**src/rtl/fp_mul_normalize_pkg.sv**
```systemverilog
// Shared floating-point constants and state/class encodings for the multiplier and adder back ends.
// Pure declarations: no timing or flow control of its own.
package fp_pkg;

    localparam int EXP_W    = 8;
    localparam int FRAC_W   = 23;
    localparam int RAWEXP_W = 10;
    localparam int MANT_W   = 2 * (FRAC_W + 1);

    localparam int          BIAS    = 127;
    localparam int          EXP_MAX = 255;
    localparam logic [31:0] QNAN    = 32'h7FC00000;

    typedef enum logic [2:0] {
        IDLE,
        NORM,
        ROUND,
        CHECK,
        SPECIAL,
        DONE
    } norm_state_t;

    typedef enum logic [1:0] {
        FP_NORMAL,
        FP_ZERO,
        FP_INF,
        FP_NAN
    } fp_special_t;

endpackage

```
**src/rtl/fp_mul_normalize_if.sv**
```systemverilog
// Request/result bundle between the multiplier datapath and the normalise stage.
// master = upstream producer, slave = fp_mul_normalize.
interface fp_mul_normalize_if #(
    parameter int EXP_W    = 8,
    parameter int FRAC_W   = 23,
    parameter int RAWEXP_W = 10
);
    localparam int MANT_W = 2 * (FRAC_W + 1);

    logic                       norm_start;
    logic                       raw_sign;
    logic signed [RAWEXP_W-1:0] raw_exp;
    logic [MANT_W-1:0]          raw_mant;
    logic [1:0]                 raw_special;

    logic [EXP_W+FRAC_W:0]      norm_result;
    logic                       norm_done;
    logic                       norm_busy;
    logic                       norm_overflow;
    logic                       norm_underflow;
    logic                       norm_inexact;

    modport master (
        output norm_start, raw_sign, raw_exp, raw_mant, raw_special,
        input  norm_result, norm_done, norm_busy, norm_overflow, norm_underflow, norm_inexact
    );

    modport slave (
        input  norm_start, raw_sign, raw_exp, raw_mant, raw_special,
        output norm_result, norm_done, norm_busy, norm_overflow, norm_underflow, norm_inexact
    );
endinterface

```
**src/rtl/fp_mul_normalize_rne_round.sv**
```systemverilog
// Round-to-nearest-even on a fraction with guard/round/sticky; purely combinational.
// carry_o means the implicit-one significand rolled over to 2.0 (frac_o is then zero).
module rne_round #(
    parameter int FRAC_W = 23
) (
    input  logic [FRAC_W-1:0] frac_i,
    input  logic              g_i,
    input  logic              r_i,
    input  logic              s_i,
    output logic [FRAC_W-1:0] frac_o,
    output logic              carry_o,
    output logic              inexact_o
);
    logic inc;

    // {1,frac}+inc overflows exactly when frac itself carries out, so the hidden one is implicit.
    always_comb begin
        inc                = g_i & (r_i | s_i | frac_i[0]);
        {carry_o, frac_o}  = {1'b0, frac_i} + {{FRAC_W{1'b0}}, inc};
        inexact_o          = g_i | r_i | s_i;
    end
endmodule

```
**src/rtl/fp_mul_normalize.sv**
```systemverilog
// Normalise, round (RNE) and range-check a raw single-precision product; 5-cycle FSM, special operands 3 cycles.
// No backpressure: a start arriving while busy is dropped, results hold until the next capture.
module fp_mul_normalize
    import fp_pkg::*;
#(
    parameter int EXP_W    = 8,
    parameter int FRAC_W   = 23,
    parameter int RAWEXP_W = 10
) (
    input logic          clk,
    input logic          n_rst,
    fp_mul_normalize_if.slave bus
);
    localparam int PROD_W = 2 * (FRAC_W + 1);
    localparam logic signed [RAWEXP_W-1:0] EXP_ONE  = RAWEXP_W'(1);
    localparam logic signed [RAWEXP_W-1:0] EXP_ZERO = '0;
    localparam logic signed [RAWEXP_W-1:0] EXP_SAT  = RAWEXP_W'(EXP_MAX);

    norm_state_t                state_q, state_d;
    logic                       sign_q;
    logic signed [RAWEXP_W-1:0] exp_q;
    logic [PROD_W-1:0]          mant_q;
    fp_special_t                spec_q;
    logic [FRAC_W-1:0]          frac_q;
    logic                       g_q, r_q, s_q;
    logic [EXP_W+FRAC_W:0]      result_q;
    logic                       done_q, ovf_q, unf_q, inx_q;

    logic [PROD_W-3:0]          shifted;
    logic                       dropped;
    logic [FRAC_W-1:0]          rnd_frac;
    logic                       rnd_carry, rnd_inexact;

    // Hidden one lands on bit 46 after the optional shift; only the bits below it matter.
    always_comb begin
        shifted = mant_q[PROD_W-1] ? mant_q[PROD_W-2:1] : mant_q[PROD_W-3:0];
        dropped = mant_q[PROD_W-1] & mant_q[0];
    end

    rne_round #(.FRAC_W(FRAC_W)) u_round (
        .frac_i    (frac_q),
        .g_i       (g_q),
        .r_i       (r_q),
        .s_i       (s_q),
        .frac_o    (rnd_frac),
        .carry_o   (rnd_carry),
        .inexact_o (rnd_inexact)
    );

    always_ff @(posedge clk or posedge n_rst) begin
        if (n_rst) state_q <= IDLE;
        else       state_q <= state_d;
    end

    always_comb begin
        state_d = state_q;
        case (state_q)
            IDLE:    if (bus.norm_start)
                         state_d = (fp_special_t'(bus.raw_special) != FP_NORMAL) ? SPECIAL : NORM;
            NORM:    state_d = ROUND;
            ROUND:   state_d = CHECK;
            CHECK:   state_d = DONE;
            SPECIAL: state_d = DONE;
            DONE:    state_d = IDLE;
            default: state_d = IDLE;
        endcase
    end

    always_ff @(posedge clk or posedge n_rst) begin
        if (n_rst) begin
            sign_q   <= 1'b0;
            exp_q    <= '0;
            mant_q   <= '0;
            spec_q   <= FP_NORMAL;
            frac_q   <= '0;
            g_q      <= 1'b0;
            r_q      <= 1'b0;
            s_q      <= 1'b0;
            result_q <= '0;
            done_q   <= 1'b0;
            ovf_q    <= 1'b0;
            unf_q    <= 1'b0;
            inx_q    <= 1'b0;
        end else begin
            done_q <= (state_q == DONE);
            case (state_q)
                IDLE: if (bus.norm_start) begin
                    sign_q <= bus.raw_sign;
                    exp_q  <= bus.raw_exp;
                    mant_q <= bus.raw_mant;
                    spec_q <= fp_special_t'(bus.raw_special);
                    ovf_q  <= 1'b0;
                    unf_q  <= 1'b0;
                    inx_q  <= 1'b0;
                end
                NORM: begin
                    if (mant_q[PROD_W-1]) exp_q <= exp_q + EXP_ONE;
                    frac_q <= shifted[PROD_W-3 -: FRAC_W];
                    g_q    <= shifted[FRAC_W-1];
                    r_q    <= shifted[FRAC_W-2];
                    s_q    <= (|shifted[FRAC_W-3:0]) | dropped;
                end
                ROUND: begin
                    frac_q <= rnd_frac;
                    if (rnd_carry) exp_q <= exp_q + EXP_ONE;
                    inx_q  <= rnd_inexact;
                end
                CHECK: begin
                    if (exp_q >= EXP_SAT) begin
                        result_q <= {sign_q, {EXP_W{1'b1}}, {FRAC_W{1'b0}}};
                        ovf_q    <= 1'b1;
                    end else if (exp_q <= EXP_ZERO) begin
                        result_q <= {sign_q, {(EXP_W+FRAC_W){1'b0}}};
                        unf_q    <= 1'b1;
                    end else begin
                        result_q <= {sign_q, exp_q[EXP_W-1:0], frac_q};
                    end
                end
                SPECIAL: begin
                    case (spec_q)
                        FP_ZERO: result_q <= {sign_q, {(EXP_W+FRAC_W){1'b0}}};
                        FP_INF:  result_q <= {sign_q, {EXP_W{1'b1}}, {FRAC_W{1'b0}}};
                        default: result_q <= QNAN;
                    endcase
                end
                default: ;
            endcase
        end
    end

    assign bus.norm_result    = result_q;
    assign bus.norm_done      = done_q;
    assign bus.norm_busy      = (state_q != IDLE);
    assign bus.norm_overflow  = ovf_q;
    assign bus.norm_underflow = unf_q;
    assign bus.norm_inexact   = inx_q;
endmodule

```
**src/flat_wrapper.sv**
```systemverilog
// flat-port wrapper written by rule: the top's interface ports become plain ports
module fp_mul_normalize_flat import fp_pkg::*;
#(
    parameter int EXP_W    = 8,
    parameter int FRAC_W   = 23,
    parameter int RAWEXP_W = 10
)
  (clk, n_rst, bus_norm_start, bus_raw_sign, bus_raw_exp, bus_raw_mant, bus_raw_special, bus_norm_result, bus_norm_done, bus_norm_busy, bus_norm_overflow, bus_norm_underflow, bus_norm_inexact);
  fp_mul_normalize_if #(.EXP_W(EXP_W), .FRAC_W(FRAC_W), .RAWEXP_W(RAWEXP_W)) bus_i ();
  input logic clk;
  input logic n_rst;
  input wire logic [$bits(bus_i.norm_start)-1:0] bus_norm_start;
  input wire logic [$bits(bus_i.raw_sign)-1:0] bus_raw_sign;
  input wire logic [$bits(bus_i.raw_exp)-1:0] bus_raw_exp;
  input wire logic [$bits(bus_i.raw_mant)-1:0] bus_raw_mant;
  input wire logic [$bits(bus_i.raw_special)-1:0] bus_raw_special;
  output wire logic [$bits(bus_i.norm_result)-1:0] bus_norm_result;
  output wire logic [$bits(bus_i.norm_done)-1:0] bus_norm_done;
  output wire logic [$bits(bus_i.norm_busy)-1:0] bus_norm_busy;
  output wire logic [$bits(bus_i.norm_overflow)-1:0] bus_norm_overflow;
  output wire logic [$bits(bus_i.norm_underflow)-1:0] bus_norm_underflow;
  output wire logic [$bits(bus_i.norm_inexact)-1:0] bus_norm_inexact;
  assign bus_i.norm_start = bus_norm_start;
  assign bus_i.raw_sign = bus_raw_sign;
  assign bus_i.raw_exp = bus_raw_exp;
  assign bus_i.raw_mant = bus_raw_mant;
  assign bus_i.raw_special = bus_raw_special;
  assign bus_norm_result = bus_i.norm_result;
  assign bus_norm_done = bus_i.norm_done;
  assign bus_norm_busy = bus_i.norm_busy;
  assign bus_norm_overflow = bus_i.norm_overflow;
  assign bus_norm_underflow = bus_i.norm_underflow;
  assign bus_norm_inexact = bus_i.norm_inexact;
  fp_mul_normalize #(.EXP_W(EXP_W), .FRAC_W(FRAC_W), .RAWEXP_W(RAWEXP_W)) u_core (.clk(clk), .n_rst(n_rst), .bus(bus_i));
endmodule
```
**config.mk**
```make
export PLATFORM = asap7
export DESIGN_NAME = fp_mul_normalize_flat
export DESIGN_NICKNAME = d
export VERILOG_FILES = /design/src/rtl/fp_mul_normalize_pkg.sv /design/src/rtl/fp_mul_normalize_if.sv /design/src/rtl/fp_mul_normalize_rne_round.sv /design/src/rtl/fp_mul_normalize.sv /design/src/flat_wrapper.sv
export SDC_FILE = /design/constraint.sdc
export NUM_CORES = 1
export LEC_CHECK = 0
export BUFFER_PORTS_ARGS = -buffer_cell BUFx2_ASAP7_75t_R
export CORE_MARGIN = 3
export CORE_UTILIZATION = 40
export CORNER = WC
export DETAILED_ROUTE_END_ITERATION = 6
export GPL_ROUTABILITY_DRIVEN = 0
export GPL_TIMING_DRIVEN = 0
export PLACE_DENSITY = 0.72
export SLEW_MARGIN = 10
export SYNTH_ARGS = -nofsm -noshare
export SYNTH_HDL_FRONTEND = slang
export SYNTH_HIERARCHICAL = 1
export SYNTH_MINIMUM_KEEP_SIZE = 0
export SYNTH_SLANG_ARGS = --single-unit
export TNS_END_PERCENT = 5
```
**constraint.sdc**
```tcl
# times in ps, capacitances in fF
create_clock -name clk -period 660 [get_ports clk]
set_clock_uncertainty 15 [all_clocks]
set_input_delay 33 -clock clk [delete_from_list [all_inputs] [get_ports clk]]
set_output_delay 33 -clock clk [all_outputs]
set_load 3 [all_outputs]
```
==> results_tabular.tex, run 1 <==
\begin{tabular}{lr}
\hline
Metric & Value \\
\hline
\multicolumn{2}{l}{\textbf{Run status}} \\
Result of the run & finished clean \\
\multicolumn{2}{l}{\textbf{Place}} \\
DPL Wire Length & approximately 1.8 mm \\
Input/output buffers & 100 \\
Post-Place Cell Area & 118 um2 \\
Dpl cells & between 1k and 1.5k \\
\multicolumn{2}{l}{\textbf{Floorplanning}} \\
DIE AREA & between 400 and 500 um2 \\
Y dimension of the die & 21.9 um \\
Standard-cell rows & 58 \\
Die span in x & 21.9 um \\
Initial Utilization & 40.7\% \\
Ports & 101 \\
Core region area & 249 um2 \\
\multicolumn{2}{l}{\textbf{Synth}} \\
Cells after Synth & 705 \\
Synthesized area per cell & 0.144 um2 \\
Post-synthesis sequential area ratio & 47.2\% \\
Synthesis Warnings & 34 \\
Number of synthesized register bits & 126 \\
Count of distinct cell types in the synthesized netlist & 37 \\
Synthesized cell area & between 100 and 150 um2 \\
\multicolumn{2}{l}{\textbf{STA}} \\
Max frequency & approximately 1600 MHz \\
Headroom to the max-slew limit & 55.2\% \\
Max Transition Viols Final & 0 \\
Final critical delay including setup and external delays & 633 ps \\
Number of hold-slack violations in the final timing report & 0 \\
Final number of setup-violating endpoints & 0 \\
Actual slew at the worst max-slew pin & 143 ps \\
Final worst-path cycle share & 95.8\% \\
Worst Hold Margin & 7.42 ps \\
Unrepaired setup endpoints after global routing & false \\
\multicolumn{2}{l}{\textbf{Clock tree}} \\
Clock buffer count from CTS & 17 \\
Largest buffer count on any clock path & 2 \\
Number of buffers added for setup after CTS & 0 \\
TritonCTS clock tree & done \\
Number of levels in the clock H-tree & 4 \\
Clock-pin slew on the worst setup and hold paths & 22 ps \\
Clock insertion delay at the later pin of the skew report & 122 ps \\
Root buf cell & BUFx4\_ASAP7\_75t\_R \\
Clock sink count & 126 \\
\multicolumn{2}{l}{\textbf{Final layout}} \\
Ant diodes & 0 \\
Commonest cells after routing, fill and taps aside & BUFx2\_ASAP7\_75t\_R (324), DFFASRHQNx1\_ASAP7\_75t\_R (126), TIEHIx1\_ASAP7\_75t\_R (126) \\
Most common cell after layout, fill and taps aside & BUFx2\_ASAP7\_75t\_R \\
Number of filler instances in the final layout & 1198 \\
Non-Filler Instances & 1267 \\
Final non-filler cell area & $\sim$140 um2 \\
Post-synthesis to final-layout area growth & 36.0\% \\
Share of final-layout standard cells stronger than drive strength 1 & 48.3\% \\
\# nets final & 1202 \\
\multicolumn{2}{l}{\textbf{Critical path}} \\
Slowest-stage cell, CP & DFFASRHQNx1\_ASAP7\_75t\_R \\
CP Launch Type & flip-flop \\
R2r worst-path depth & 10 \\
Arrival time at the worst endpoint & 707 ps \\
Required time at the endpoint of the critical path & 734 ps \\
Critical Path Source & u\_core/frac\_q[10] \\
CP Capture Type & flip-flop \\
Worst Setup Path Type & flip-flop to flip-flop \\
Most frequent cell on the critical path & AND4x1\_ASAP7\_75t\_R \\
Depth of the critical timing path with buffers and inverters included & 10 \\
Delay of the slowest cell on the worst path & 104 ps \\
Total buffers and inverters traversed by the critical path & 2 \\
Source of the worst register-to-register timing path & u\_core/frac\_q[10] \\
Largest delay share family, worst path & simple AND/OR/NAND/NOR gates \\
Cells traversed along the worst timing path & INVx2, AND4x1, AND5x2, AND4x1, AND4x1, AO21x1, AO21x1, BUFx3, AND3x1, OA22x2 \\
Critical path fanouts, max & 11 \\
\multicolumn{2}{l}{\textbf{Global routing}} \\
Largest net degree at the start of global routing & 37 \\
Overall Global Routing Usage & approximately 6.2\% \\
Vias in the first global route & 7523 \\
GR Overflow Total & 0 \\
First-pass GRT wire length & 3.86 mm \\
\multicolumn{2}{l}{\textbf{Route}} \\
Final routed DRC violation total & 0 \\
Total Routed Length & roughly 2.5 mm \\
Via density per instance & 6.47 \\
Routed length per instance & 1.98 um \\
Count of TritonRoute iterations in the first routing pass & 4 \\
Count of routing violations after the opening detailed-route iteration & 144 \\
Detail Route Antenna Nets & 0 \\
Vias post-DR & a little over 8k \\
\multicolumn{2}{l}{\textbf{Hold path}} \\
Worst hold path cell count & 5 \\
Min-Delay Path Class & input pin to flip-flop \\
Startpoint of the most critical hold path & bus\_raw\_mant[23] \\
\multicolumn{2}{l}{\textbf{Flow run}} \\
Max Cap Violations & 0 \\
\multicolumn{2}{l}{\textbf{Pwr}} \\
Total leakage power & 1.39 uW \\
Max rail drop VDD & around 0.003 V \\
Power density over the cells & around 8500 nW/um2 \\
Total power of the final layout & 1160 uW \\
\hline
\end{tabular}
layout make-up:
| class | instances | area, um2 | share of cell area, % |
|---|---|---|---|
| tie | 126 | 5.51 | 4.00 |
| sequential | 126 | 47.8 | 34.7 |
| buffer | 43 | 3.67 | 2.67 |
| inverter | 114 | 5.15 | 3.74 |
| multi-input combinational | 422 | 45.1 | 32.7 |
| timing repair buffer | 288 | 21.7 | 15.8 |
| tap | 116 | 3.38 | 2.46 |
| clock inverter | 6 | 0.496 | 0.360 |
| clock buffer | 26 | 4.99 | 3.62 |
state kept, by name (all words and copies together) (netlist names):
register                   count
u_core/bus.norm_done           1
u_core/bus.norm_overflow       1
u_core/bus.norm_underflow      1
u_core/bus.norm_inexact        1
u_core/r_q                     1
u_core/frac_q                 23
u_core/state_q                 3
u_core/g_q                     1
u_core/exp_q                  10
u_core/bus.norm_result        32
u_core/spec_q                  2
u_core/s_q                     1
u_core/mant_q                 48
u_core/sign_q                  1
power by group:
| group | switching (uW) | internal (uW) | total (uW) |
|---|---|---|---|
| sequential | 61.5 | 293 | 355 |
| clock | 71.9 | 124 | 196 |
| combinational | 285 | 327 | 613 |
worst min-delay path, delay by kind of cell:
kind	cells	cell delay (ps)
AOI/OAI and AO/OA	1	34
buffers and inverters	4	101
through the flow:
stage / util [%] / TNS, ps / setup WS, ps
6_report: 55.4 / 0 / 27.4
5_1_grt: 55.4 / 0 / 11.5
4_1_cts: 55.3 / 0 / 2.14
3_5_place_dp: 47.6 / -10.7 / -6.30
3_3_place_gp: 47.2 / -23925 / -197
2_1_floorplan: - / 0 / 14.1
cells in the mapped netlist:
master                     n  area [um2]
BUFx2_ASAP7_75t_R         39        2.84
BUFx12f_ASAP7_75t_R        2       0.525
AOI21x1_ASAP7_75t_R        5       0.583
INVx1_ASAP7_75t_R        112        4.90
AND5x2_ASAP7_75t_R         2       0.583
INVx2_ASAP7_75t_R          1      0.0583
INVx4_ASAP7_75t_R          1      0.0875
OR3x1_ASAP7_75t_R         28        2.45
OR4x2_ASAP7_75t_R          1       0.117
XNOR2x2_ASAP7_75t_R        6       0.962
AO22x1_ASAP7_75t_R         7       0.919
OA22x2_ASAP7_75t_R         7        1.02
XOR2x2_ASAP7_75t_R        16        2.57
AOI22x1_ASAP7_75t_R        2       0.292
AND4x2_ASAP7_75t_R         4       0.467
OR2x2_ASAP7_75t_R          1      0.0875
OAI21x1_ASAP7_75t_R        3       0.350
NAND2x2_ASAP7_75t_R        1       0.146
AOI211x1_ASAP7_75t_R       1       0.175
BUFx6f_ASAP7_75t_R         2       0.292
AO32x1_ASAP7_75t_R         2       0.233
AND3x1_ASAP7_75t_R        19        1.66
OR4x1_ASAP7_75t_R          5       0.510
AND2x4_ASAP7_75t_R         2       0.292
NOR2x1_ASAP7_75t_R         7       0.612
AND5x1_ASAP7_75t_R         4       0.467
DFFASRHQNx1_ASAP7_75t_R  126        47.8
AO21x1_ASAP7_75t_R        50        4.37
OA33x2_ASAP7_75t_R         2       0.292
XOR2x1_ASAP7_75t_R         1       0.175
AND2x2_ASAP7_75t_R        31        2.71
OA211x2_ASAP7_75t_R       36        4.20
OA21x2_ASAP7_75t_R        76        7.76
TIEHIx1_ASAP7_75t_R        1      0.0437
OAI22x1_ASAP7_75t_R       28        4.08
AND4x1_ASAP7_75t_R        16        1.63
NAND2x1_ASAP7_75t_R       58        5.07
kinds of logic after synthesis:
family          count (synthesis)  share of synthesized area, %
other cells                     1                        0.0432
simple gates                  179                          16.6
flops                         126                          47.2
buf+inv                       157                          8.59
xor+xnor                       23                          3.66
compound gates                219                          24.0
path summary, 6_finish.rpt:
kind	to	slack, ps
min reg2reg	u_core/bus.norm_result[13]	62
max	u_core/exp_q[9]	27
max in group asynchronous	u_core/spec_q[1]	519
max reg2reg	u_core/exp_q[9]	27
min	u_core/mant_q[23]	7
min in group asynchronous	u_core/bus.norm_result[17]	25
timing repair:
action | 4_1_cts | 5_1_grt
endpoints found under the hold margin | 190 | 0
pin swaps | 1 | 1
cloned | 0 | 1
setup endpoints to repair | 10 | 10
hold buffers | 185 | 0
resized for setup | 1 | 5
routing by layer:
metal  vias to the layer above  routed length (um)  track usage [%]
M1                        3134                   -                -
M2                        4458                 815             12.6
M3                         520                1250             12.7
M4                          80                 318             2.72
M5                           2                 117             2.36
M6                           0                   0                0
M7                           -                   0                0
No activity file was read; power rests on OpenSTA's default activity.
==> run 2, diff against run 1 <==
--- a/config.mk
+++ b/config.mk
@@ -6,13 +6,15 @@
 export NUM_CORES = 1
 export LEC_CHECK = 0
 export BUFFER_PORTS_ARGS = -buffer_cell BUFx2_ASAP7_75t_R
+export CELL_PAD_IN_SITES_DETAIL_PLACEMENT = 0
+export CELL_PAD_IN_SITES_GLOBAL_PLACEMENT = 1
 export CORE_MARGIN = 3
 export CORE_UTILIZATION = 40
 export CORNER = WC
 export DETAILED_ROUTE_END_ITERATION = 6
 export GPL_ROUTABILITY_DRIVEN = 0
 export GPL_TIMING_DRIVEN = 0
-export PLACE_DENSITY = 0.72
+export PLACE_DENSITY = 0.83
 export SLEW_MARGIN = 10
 export SYNTH_ARGS = -nofsm -noshare
 export SYNTH_HDL_FRONTEND = slang
==> results_tabular.tex, run 2 (same netlist as run 1, synthesis figures left out) <==
\begin{tabular}{lr}
\hline
Metric & Value \\
\hline
\multicolumn{2}{l}{\textbf{Place}} \\
Input/output buffers & 100 \\
DPL Wire Length & between 1.5 and 2 mm \\
Placement Setup Slack & -4.48 ps \\
Dpl cells & 1050 \\
\multicolumn{2}{l}{\textbf{Route}} \\
M4 wire len & 321 um \\
Count of TritonRoute iterations in the first routing pass & 4 \\
M2 layer wirelength in the final routing & 840 um \\
Total Routed Length & approximately 2.5 mm \\
Via density per instance & 6.40 \\
Count of routing violations after the opening detailed-route iteration & 159 \\
Final routed DRC violation total & 0 \\
M3 WL post-DR & 1.26 mm \\
Vias post-DR & between 8k and 9k \\
Detail Route Antenna Nets & 0 \\
Routed length per instance & $\sim$2.0 um \\
\multicolumn{2}{l}{\textbf{Global routing}} \\
Vias in the first global route & 7552 \\
First-pass GRT wire length & 3.90 mm \\
Largest net degree at the start of global routing & 34 \\
Overall Global Routing Usage & 6.32\% \\
GR Overflow Total & 0 \\
\multicolumn{2}{l}{\textbf{Clock tree}} \\
Clock-pin slew on the worst setup and hold paths & about 23 ps \\
Number of levels in the clock H-tree & 4 \\
Number of buffers added for setup after CTS & 0 \\
Clock buffer count from CTS & 17 \\
Largest buffer count on any clock path & 2 \\
TritonCTS clock tree & done \\
Clock sink count & 126 \\
Root buf cell & BUFx4\_ASAP7\_75t\_R \\
Clock insertion delay at the later pin of the skew report & between 100 and 150 ps \\
\multicolumn{2}{l}{\textbf{Critical path}} \\
Arrival time at the worst endpoint & 720 ps \\
Worst Setup Path Type & flip-flop to flip-flop \\
Required time at the endpoint of the critical path & 736 ps \\
CP Launch Type & flip-flop \\
Critical path fanouts, max & 11 \\
CP Capture Type & flip-flop \\
\multicolumn{2}{l}{\textbf{Final layout}} \\
Final core utilization & 55.6\% \\
Number of filler instances in the final layout & 1282 \\
Register with the most flip-flops & u\_core/mant\_q \\
Multi-input gate area in the final layout & 44.9 um2 \\
Post-synthesis to final-layout area growth & 36.5\% \\
Commonest cells after routing, fill and taps aside & BUFx2\_ASAP7\_75t\_R (335), DFFASRHQNx1\_ASAP7\_75t\_R (126), TIEHIx1\_ASAP7\_75t\_R (126) \\
Ant diodes & 0 \\
Share of final-layout standard cells stronger than drive strength 1 & 48.9\% \\
Non-Filler Instances & around 1.3k \\
Number of flip-flops in the largest register & 48 \\
Area taken by flip-flops and latches & 47.8 um2 \\
\# nets final & 1215 \\
Most common cell after layout, fill and taps aside & BUFx2\_ASAP7\_75t\_R \\
\multicolumn{2}{l}{\textbf{Pwr}} \\
Switching part of the total & 37.3\% \\
Power share of the combinational group & 53.5\% \\
Relative contribution of sequential cells to total power & 30.8\% \\
Max rail drop VDD & 0.00257 V \\
Power share of the clock group & 15.7\% \\
Total power of the final layout & 1150 uW \\
Internal power of the cells & 719 uW \\
Total net switching power & 430 uW \\
Total leakage power & 1.40 uW \\
Power density over the cells & 8320 nW/um2 \\
\multicolumn{2}{l}{\textbf{Run status}} \\
Result of the run & finished clean \\
\multicolumn{2}{l}{\textbf{Hold path}} \\
Min-Delay Path Class & input pin to flip-flop \\
\multicolumn{2}{l}{\textbf{Floorplanning}} \\
Ports & a little over 100 \\
DIE AREA & 480 um2 \\
Initial Utilization & roughly two fifths \\
Y dimension of the die & 21.9 um \\
Core region area & between 200 and 250 um2 \\
Die span in x & 21.9 um \\
Standard-cell rows & 58 \\
\multicolumn{2}{l}{\textbf{STA}} \\
Headroom to the max-slew limit & between 60\% and 70\% \\
Max frequency & 1550 MHz \\
Unrepaired setup endpoints after global routing & false \\
Setup WS post-layout & 16.4 ps \\
Actual slew at the worst max-slew pin & 110 ps \\
Final number of setup-violating endpoints & 0 \\
Final worst-path cycle share & between 90 and 100\% \\
Number of hold-slack violations in the final timing report & 0 \\
Max Transition Viols Final & 0 \\
Setup TNS & 0 ps \\
Final critical delay including setup and external delays & 644 ps \\
\multicolumn{2}{l}{\textbf{Flow run}} \\
Max Cap Violations & 0 \\
\hline
\end{tabular}
run 2: changes by cell type in the layout (fill, tap and decap cells not counted), sizes merged:
| cell | previous run | this run |
|---|---|---|
| INV | 120 | 128 |
| BUF | 357 | 362 |
run 2: final timing paths:
path                            depth (start not counted)                          to  slack [ps]              start
worst max-delay path                                   10             u_core/exp_q[9]          16  u_core/frac_q[10]
worst min-delay path                                    5           u_core/mant_q[24]           6   bus_raw_mant[24]
worst max register to register                         10             u_core/exp_q[9]          16  u_core/frac_q[10]
worst min register to register                          1  u_core/bus.norm_result[15]          63  u_core/frac_q[15]
max in group asynchronous                               8            u_core/frac_q[1]         490              n_rst
min in group asynchronous                               6  u_core/bus.norm_result[24]           8              n_rst
run 2: routing by layer:
metal  vias to the layer above  share of wire, %  global-route usage, %
M3                         479                50                   13.0
M4                         100                13                   2.98
M7                           -                 0                      0
M6                           0                 0                      0
M5                           2               4.6                   2.29
M1                        3161                 -                      -
M2                        4454                33                   12.6
run 2: power by group through the flow:
stage | Combinational [uW] | Sequential, uW | Clock [uW]
floorplan | 474 | 349 | 0
global placement | 548 | 358 | 0
detailed placement | 553 | 357 | 0
CTS | 610 | 354 | 182
global route | 647 | 360 | 188
finish | 615 | 354 | 181
run 2: repair_timing:
action / CTS / global route
gates resized for setup: 1 / 5
pin swaps: 1 / 1
gates cloned: 0 / 1
endpoints found under the hold margin: 157 / 6
hold buffers: 191 / 6
setup endpoints to repair: 10 / 10
run 2: critical path: stages, from the launching register on:
cell	delay, ps
DFFASRHQNx1_ASAP7_75t_R	106
INVx2_ASAP7_75t_R	36
AND4x1_ASAP7_75t_R	65
AND5x1_ASAP7_75t_R	85
AND4x1_ASAP7_75t_R	56
AND4x1_ASAP7_75t_R	50
AO21x1_ASAP7_75t_R	31
AO21x1_ASAP7_75t_R	38
BUFx3_ASAP7_75t_R	51
AND3x1_ASAP7_75t_R	44
OA22x2_ASAP7_75t_R	32
run 2: area by class of cell:
cell class,instances,share of cell area [%]
buffer,43,2.66
clock buffer,18,2.58
clock inverter,14,0.981
inverter,114,3.72
multi-input combinational,422,32.5
sequential,126,34.5
tap,116,2.45
tie,126,3.99
timing repair buffer,301,16.6
run 2: through the flow:
stage / hold WS (ps) / instance area (um2)
2_1_floorplan: 25.0 / 107
3_3_place_gp: 53.4 / 117
3_5_place_dp: 34.2 / 119
4_1_cts: 0.000250 / 138
5_1_grt: -0.724 / 138
6_report: 5.79 / 138
